File: config.mk
export PLATFORM = ihp-sg13g2
export DESIGN_NAME = ram_arbiter
export DESIGN_NICKNAME = d
export VERILOG_FILES = /design/src/rtl/ram_arbiter.sv
export SDC_FILE = /design/constraint.sdc
export NUM_CORES = 1
export LEC_CHECK = 0
export ABC_CLOCK_PERIOD_IN_PS = 900
export BUFFER_PORTS_ARGS = -buffer_cell sg13g2_buf_2
export CAP_MARGIN = 20
export CORE_ASPECT_RATIO = 1.25
export CORE_MARGIN = 22
export CORE_UTILIZATION = 44
export DETAILED_ROUTE_END_ITERATION = 12
export PLACE_DENSITY = 0.77
export SYNTH_ARGS = -nofsm -noshare
export SYNTH_HDL_FRONTEND = slang
export SYNTH_SLANG_ARGS = --single-unit
File: constraint.sdc
create_clock -name CLK -period 0.9 [get_ports CLK]
set_clock_uncertainty 0.1 [all_clocks]
set_input_delay 0.135 -clock CLK [delete_from_list [all_inputs] [get_ports CLK]]
set_output_delay 0.135 -clock CLK [all_outputs]
set_load 0.01 [all_outputs]
File: src/rtl/ram_arbiter.sv
// Two-port front end for a single-port synchronous RAM.
// Requesters A and B each hold a request until their one-cycle ACK. Each
// transaction runs IDLE -> ACCESS -> DONE. A tie goes to the requester
// that was not served last.
//
//   state  | meaning
//   -------+----------------------------------------------------------
//   IDLE   | no transaction; arbitrate and latch the winner's command
//   ACCESS | RAM_EN high for one cycle with the latched command
//   DONE   | ACK to the granted requester; read data shown on DOUT
module ram_arbiter #(
    parameter int DW = 10,
    parameter int AW = 8
) (
    input  logic          CLK,
    input  logic          RST,
    input  logic          REQ_A,
    input  logic          WE_A,
    input  logic [AW-1:0] ADDR_A,
    input  logic [DW-1:0] DIN_A,
    input  logic          REQ_B,
    input  logic          WE_B,
    input  logic [AW-1:0] ADDR_B,
    input  logic [DW-1:0] DIN_B,
    output logic          ACK_A,
    output logic          ACK_B,
    output logic [DW-1:0] DOUT,
    output logic          BUSY,
    output logic          RAM_EN,
    output logic          RAM_WE,
    output logic [AW-1:0] RAM_ADDR,
    output logic [DW-1:0] RAM_DIN,
    input  logic [DW-1:0] RAM_DOUT
);

    localparam logic [1:0] IDLE   = 2'd0;
    localparam logic [1:0] ACCESS = 2'd1;
    localparam logic [1:0] DONE   = 2'd2;

    logic [1:0]    state;
    logic          last_b;    // 1: B was granted most recently
    logic          gnt_b;     // owner of the transaction in flight
    logic          rd_q;      // transaction in flight is a read
    logic [DW-1:0] dout_q;    // last read data, held across writes
    logic          pick_b;

    // Pick a winner among the current requests; a tie goes to the requester not served last
    always_comb begin
        pick_b = 1'b0;
        if (REQ_A && REQ_B) begin
            pick_b = ~last_b;
        end else if (REQ_B) begin
            pick_b = 1'b1;
        end
    end

    // Sequencer: grant and latch in IDLE, drive the RAM in ACCESS, acknowledge in DONE
    always_ff @(posedge CLK) begin
        if (RST) begin
            state    <= IDLE;
            last_b   <= 1'b1;
            gnt_b    <= 1'b0;
            rd_q     <= 1'b0;
            dout_q   <= '0;
            ACK_A    <= 1'b0;
            ACK_B    <= 1'b0;
            BUSY     <= 1'b0;
            RAM_EN   <= 1'b0;
            RAM_WE   <= 1'b0;
            RAM_ADDR <= '0;
            RAM_DIN  <= '0;
        end else begin
            case (state)
                IDLE: begin
                    if (REQ_A || REQ_B) begin
                        state    <= ACCESS;
                        BUSY     <= 1'b1;
                        RAM_EN   <= 1'b1;
                        gnt_b    <= pick_b;
                        last_b   <= pick_b;
                        RAM_WE   <= pick_b ? WE_B : WE_A;
                        rd_q     <= pick_b ? ~WE_B : ~WE_A;
                        RAM_ADDR <= pick_b ? ADDR_B : ADDR_A;
                        RAM_DIN  <= pick_b ? DIN_B : DIN_A;
                    end
                end
                ACCESS: begin
                    state  <= DONE;
                    RAM_EN <= 1'b0;
                    RAM_WE <= 1'b0;
                    ACK_A  <= ~gnt_b;
                    ACK_B  <= gnt_b;
                end
                DONE: begin
                    state <= IDLE;
                    BUSY  <= 1'b0;
                    ACK_A <= 1'b0;
                    ACK_B <= 1'b0;
                    if (rd_q) begin
                        dout_q <= RAM_DOUT;
                    end
                end
                default: begin
                    state  <= IDLE;
                    BUSY   <= 1'b0;
                    ACK_A  <= 1'b0;
                    ACK_B  <= 1'b0;
                    RAM_EN <= 1'b0;
                    RAM_WE <= 1'b0;
                end
            endcase
        end
    end

    // The RAM returns read data only in the DONE cycle, so it goes straight to DOUT there; otherwise the held copy is shown
    always_comb begin
        DOUT = dout_q;
        if (state == DONE && rd_q) begin
            DOUT = RAM_DOUT;
        end
    end

endmodule

==> flow_summary.yaml, run 1 <==
outcome:
  run_status: "finished, violations left"
  failed_checks: "negative setup slack"
global_route:
  grt_pass1_vias: 1815
  use_metal4_pct: 0
  antenna_found_initial: 0
  grt_usage_pct: 6.41
  busiest_layer: "Metal2"
  grt_util_metal3_pct: 9.34
  grt_pass1_wl_um: 12000
  use_metal2_pct: 17.5
  grt_max_degree: 9
  grt.overflow.total: 0
yosys:
  synth_area_sq_mm: 0.00340
  syn-instance-count: 182
  netlist_top_cells_area: "dfrbpq_1 55%, o21ai_1 10%, nand3b_1 6.7%, a21oi_1 6.4%, mux2_1 5.3%"
  synth_area_per_cell_sq_um: 18.7
  yosysSeqAreaShare_pct: 54.8
  synthFlopType: "dfrbpq_1"
  ys_ff_latch: 38
  yosysWarnings: 1
  ys_types: 25
  yosysTopAreaCell: "dfrbpq_1"
  yosysTopAreaCellShare_pct: 54.8
worst_setup_path:
  critical_path_arrival_ns: 0.92
  crit_cells: 6
  timing_worst_setup_path_type: "reg2out"
  crit_required_ns: 0.66
  reg2reg_depth: 7
  crit_slowest_cell: "dfrbpq_2"
  path_cells: "inv_2, nand3_1, buf_2, buf_1, mux2_1, buf_2"
  startpoint_type: "flop"
  path_common_cell: "buf_2"
  max_stage_delay_ns: 0.19
  critPathBufInv: 4
  critPathMaxFanout: 2
  cp-end-kind: "output port"
  path_delay_family: "buffers and inverters"
place:
  placedInstanceArea_sq_mm: 0.00455
  dp.cells: 322
  io_buffers: 84
  place_ws_ns: -0.0717
  gp_congestion: 0.547
  place_hpwl_um: 6550
drt:
  wl_metal4_um: 76
  viasPerCell: 4.87
  routed_wl_um: 8120
  drc: 0
  wl_metal3_um: 3280
  drt_pass1_iterations: 4
  wl_metal2_um: 4770
  wl_per_cell_um: 22.7
  antenna_left: 0
  drtIter0Drc: 77
  vias: 1745
finish:
  final_cell_mix: "94 x buf_2, 38 x tiehi, 38 x o21ai_1, 36 x dfrbpq_1, 34 x buf_1"
  num_antenna_cells: 0
  multi_input_area_sq_mm: 0.00132
  nNetsFinal: 405
  synthToLayoutAreaGrowth_pct: 46.9
  fillers: 379
  final_area_sq_mm: 0.00499
  layout.cells.most_common: "buf_2"
  seqCellArea_sq_mm: 0.00187
  layout-drive-gt1-share_pct: 35.5
  layoutNonFillerInstCount: 358
clock_tree:
  insertion_delay_ns: 0.22
  cts-root-buf: "buf_4"
  cts_made_buffers: 9
  cts_max_level: 3
  cts_sinks: 38
  clkTransAtPathRegs_ns: 0.04
  hold_buffers: 0
  clockBufferDepth: 2
  cts_tree: "built"
sta:
  final-hold-violation-count: 0
  finalCritPeriodShare_pct: 128
  finalWorstSetupSlack_ns: -0.250
  drv_fanout: 0
  slew_headroom_pct: 93.4
  worst_hold_slack_ns: 0.0385
  finalMaxSlewViolations: 0
  worstMarginPinSlew_ns: 0.167
  fmax_mhz: 869
  min_period_ns: 1.15
  grt_setup_unrepaired: "yes"
  setup_viol: 40
floorplanning:
  chipHeight_um: 142
  coreArea_sq_mm: 0.00739
  num_tap_cells: 0
  initial_core_util_pct: 46.0
  die_area_sq_mm: 0.0174
  die_w_um: 123
  ioPinCount: 85
  num_rows: 25
worst_hold_path:
  hp-class: "in2reg"
  hold_depth: 3
power:
  power_density_mw_per_mm2: 786
  peakVddDrop_uv: 7050
  power_leakage_nw: 180
flow_run:
  drv_cap: 0
## layout make-up
| cell class | instances | area share, % |
|---|---|---|
| Clock buffer | 14 | 3.34 |
| Timing Repair Buffer | 136 | 26.7 |
| Inverter | 3 | 0.363 |
| Clock inverter | 2 | 0.218 |
| Sequential cell | 38 | 37.4 |
| Multi-Input combinational cell | 127 | 26.5 |
| Tie cell | 38 | 5.52 |
## path summary, 6_finish.rpt
check	startpoint	end	slack [ns]
worst max register to register	state[0]	rd_q	-0.13
worst min-delay path	DIN_A[9]	RAM_DIN[9]	0.04
worst max-delay path	state[0]	DOUT[2]	-0.25
worst min register to register	RAM_EN	RAM_EN	0.21
## cells in the mapped netlist, types with 3 or more instances
cell / count
dfrbpq_1: 38
o21ai_1: 38
a21oi_1: 24
nand3b_1: 18
and2_1: 12
mux2_1: 10
nor2_1: 6
buf_2: 4
nand3_1: 4
buf_1: 3
buf_8: 3
nand2_1: 3
nor3_1: 3
## where the power goes
group | switching [mW] | internal, mW | total (mW)
sequential | 0.0403 | 2.44 | 2.48
clock | 0.398 | 0.435 | 0.834
combinational | 0.289 | 0.325 | 0.613
## worst reg2reg max path: stages (launching register included)
cell and delay (ns):
dfrbpq_2 0.19, buf_1 0.09, nor2_2 0.06, nor2b_2 0.14, buf_2 0.11, buf_1 0.07
nand3_1 0.07, a21oi_1 0.08
## cell families after synthesis
family                 share of synthesized area (%)
AOI/OAI and AO/OA                               17.2
buffers and inverters                           6.51
DFF                                             54.8
muxes                                           5.34
other                                          0.214
and+or+nand+nor                                 15.9
## registers in the layout (all words and copies together) (netlist names)
register and flops:
RAM_WE 1, RAM_ADDR 8, RAM_EN 1, state 2, gnt_b 1, RAM_DIN 10
last_b 1, ACK_A 1, BUSY 1, ACK_B 1, rd_q 1, dout_q 10
## per-stage QoR
step	power, mW	util (%)	setup TNS [ns]
finish	3.92	67.5	-4.65
floorplan	2.80	-	-0.347
detailed placement	3.03	61.6	-1.75
CTS	3.94	67.3	-4.29
global route	4.08	67.5	-7.43
global placement	3.02	61.6	-1.20
## routing by layer
layer	share of wire, %	vias up
Metal3	40	21
Metal4	0.94	0
Metal2	59	741
Metal5	0	-
Metal1	-	983
## what timing repair did
action	4_1_cts	5_1_grt
setup buffers	20	0
pin swaps	4	0
resized for setup	14	5
endpoints found under the setup margin	38	45
cloned	0	0
(Power assumes the default switching activity.)
==> inputs of run 2 (changes only) <==
--- a/config.mk
+++ b/config.mk
@@ -13,6 +13,7 @@
 export CORE_UTILIZATION = 44
 export DETAILED_ROUTE_END_ITERATION = 12
 export PLACE_DENSITY = 0.77
+export RECOVER_POWER = 50
 export SYNTH_ARGS = -nofsm -noshare
 export SYNTH_HDL_FRONTEND = slang
 export SYNTH_SLANG_ARGS = --single-unit
==> flow_summary.yaml, run 2 (same netlist as run 1, synthesis figures left out) <==
outcome:
  run_status: "finished, violations left"
  failed_checks: "negative setup slack"
place:
  place_hpwl_um: 6550
  io_buffers: 84
  place_ws_ns: -0.0717
  gp_congestion: 0.547
clock_tree:
  cts_max_level: 3
  clkTransAtPathRegs_ns: 0.04
  clockBufferDepth: 2
  cts_made_buffers: 9
  cts_sinks: 38
  cts_tree: "built"
  cts-root-buf: "buf_4"
  insertion_delay_ns: 0.22
drt:
  routed_wl_um: 8100
  wl_per_cell_um: 22.6
  antenna_left: 0
  drc: 0
  drtIter0Drc: 79
  drt_pass1_iterations: 4
  viasPerCell: 4.84
  vias: 1733
finish:
  layout.cells.most_common: "buf_2"
  num_antenna_cells: 0
  layout-drive-gt1-share_pct: 32.1
  final_cell_mix: "82 x buf_2, 46 x buf_1, 38 x tiehi, 38 x o21ai_1, 36 x dfrbpq_1"
  nNetsFinal: 405
  synthToLayoutAreaGrowth_pct: 46.3
  reg_top3: "RAM_DIN (10), dout_q (10), RAM_ADDR (8)"
flow_run:
  drv_cap: 0
worst_setup_path:
  critPathMaxFanout: 8
  r2r_end: "rd_q"
  crit_slowest_cell: "dfrbpq_2"
  path_delay_family: "buffers and inverters"
  critical_path_arrival_ns: 0.91
  startpoint_type: "flop"
  critPathBufInv: 3
  timing_worst_setup_path_type: "reg2out"
  reg2reg_slack_ns: -0.13
  reg2reg_depth: 7
  endpoint: "DOUT[4]"
  cp-end-kind: "output port"
  reg2reg_from: "state[0]"
  critical_path.startpoint: "state[0]"
  crit_cells: 5
  path_cells: "inv_2, nand3_1, buf_4, mux2_1, buf_2"
  crit_required_ns: 0.66
  max_stage_delay_ns: 0.19
power:
  pwr-share-seq_pct: 63.3
  switchingPower_mw: 0.724
  p_total_mw: 3.91
  power_leakage_nw: 179
  pwr-share-comb_pct: 15.4
  peakVddDrop_uv: 7050
  cellInternalPower_mw: 3.19
  power_frac_clock_pct: 21.3
  switching_share_pct: 18.5
  power_density_mw_per_mm2: 787
floorplanning:
  num_tap_cells: 0
  die_area_sq_mm: 0.0174
  initial_core_util_pct: 46.0
  chipHeight_um: 142
  num_rows: 25
  ioPinCount: 85
  coreArea_sq_mm: 0.00739
  die_w_um: 123
sta:
  fin_setup_tns_ns: -4.63
  worstMarginPinSlew_ns: 0.170
  drv_fanout: 0
  grt_setup_unrepaired: "yes"
  finalCritPeriodShare_pct: 128
  finalWorstSetupSlack_ns: -0.250
  setup_viol: 40
  min_period_ns: 1.15
  fmax_mhz: 870
  final-hold-violation-count: 0
  slew_headroom_pct: 93.2
  finalMaxSlewViolations: 0
global_route:
  grt.overflow.total: 0
  grt_max_degree: 9
  grt_usage_pct: 6.41
  grt_pass1_vias: 1815
  antenna_found_initial: 0
  grt_pass1_wl_um: 12000
worst_hold_path:
  hp-class: "in2reg"
-- run 2: cell types whose count changed in the layout (fill, tap and decap cells not counted) --
cell   change
buf_1     +12
buf_2     -12
-- run 2: final cells by class --
type                       instances  area [sq um]
sequential                        38          1870
fill                             384          2420
timing repair buffer             136          1310
clock inverter                     2          10.9
multi-input combinational        127          1320
tie                               38           276
clock buffer                      14           167
inverter                           3          18.1
-- run 2: repair_timing --
action,4_1_cts,5_1_grt
setup buffers,20,0
pin swaps,4,0
gates resized for setup,14,5
setup endpoints to repair,38,45
hold buffers,0,0
endpoints found under the hold margin,0,0
-- run 2: power groups by stage --
stage          Sequential (mW)  Clock (mW)  Combinational (mW)
2_1_floorplan             2.52           0               0.280
4_1_cts                   2.48       0.855               0.608
6_report                  2.48       0.831               0.603
5_1_grt                   2.48       0.920               0.664
3_5_place_dp              2.51           0               0.524
3_3_place_gp              2.50           0               0.513
-- run 2: worst min-delay path by stage --
stage                         start           to  slack [ns]  cells after the start
final                      DIN_A[9]   RAM_DIN[9]        0.04                      3
after floorplan                rd_q         rd_q        0.18                      2
after CTS                 ADDR_A[4]  RAM_ADDR[4]        0.03                      3
after global placement         BUSY         BUSY        0.20                      2
after global routing      ADDR_A[7]  RAM_ADDR[7]        0.03                      3
after detailed placement      ACK_B        ACK_B        0.21                      2
-- run 2: through the flow --
stage | area, sq um | instances | utilization (%) | hold WS [ns]
after floorplan | 3680 | 219 | - | 0.175
after global placement | 4550 | 322 | 61.6 | 0.196
after detailed placement | 4550 | 322 | 61.6 | 0.207
after CTS | 4980 | 358 | 67.3 | 0.0310
after global routing | 4970 | 358 | 67.2 | 0.0273
final | 4970 | 358 | 67.2 | 0.0420
-- run 2: worst register-to-register path, stage by stage, from the launching register on --
cell and delay, ns:
dfrbpq_2 0.19, buf_1 0.08, nor2_2 0.07, nor2b_2 0.14, buf_2 0.11, buf_1 0.07, nand3_1 0.07, a21oi_1 0.08
-- run 2: metal layers --
metal / GRT usage, % / wire length, um / vias to the layer above
Metal3: 9.34 / 3280 / 15
Metal5: 0 / 0 / -
Metal1: - / - / 978
Metal2: 17.5 / 4760 / 740
Metal4: 0 / 67 / 0
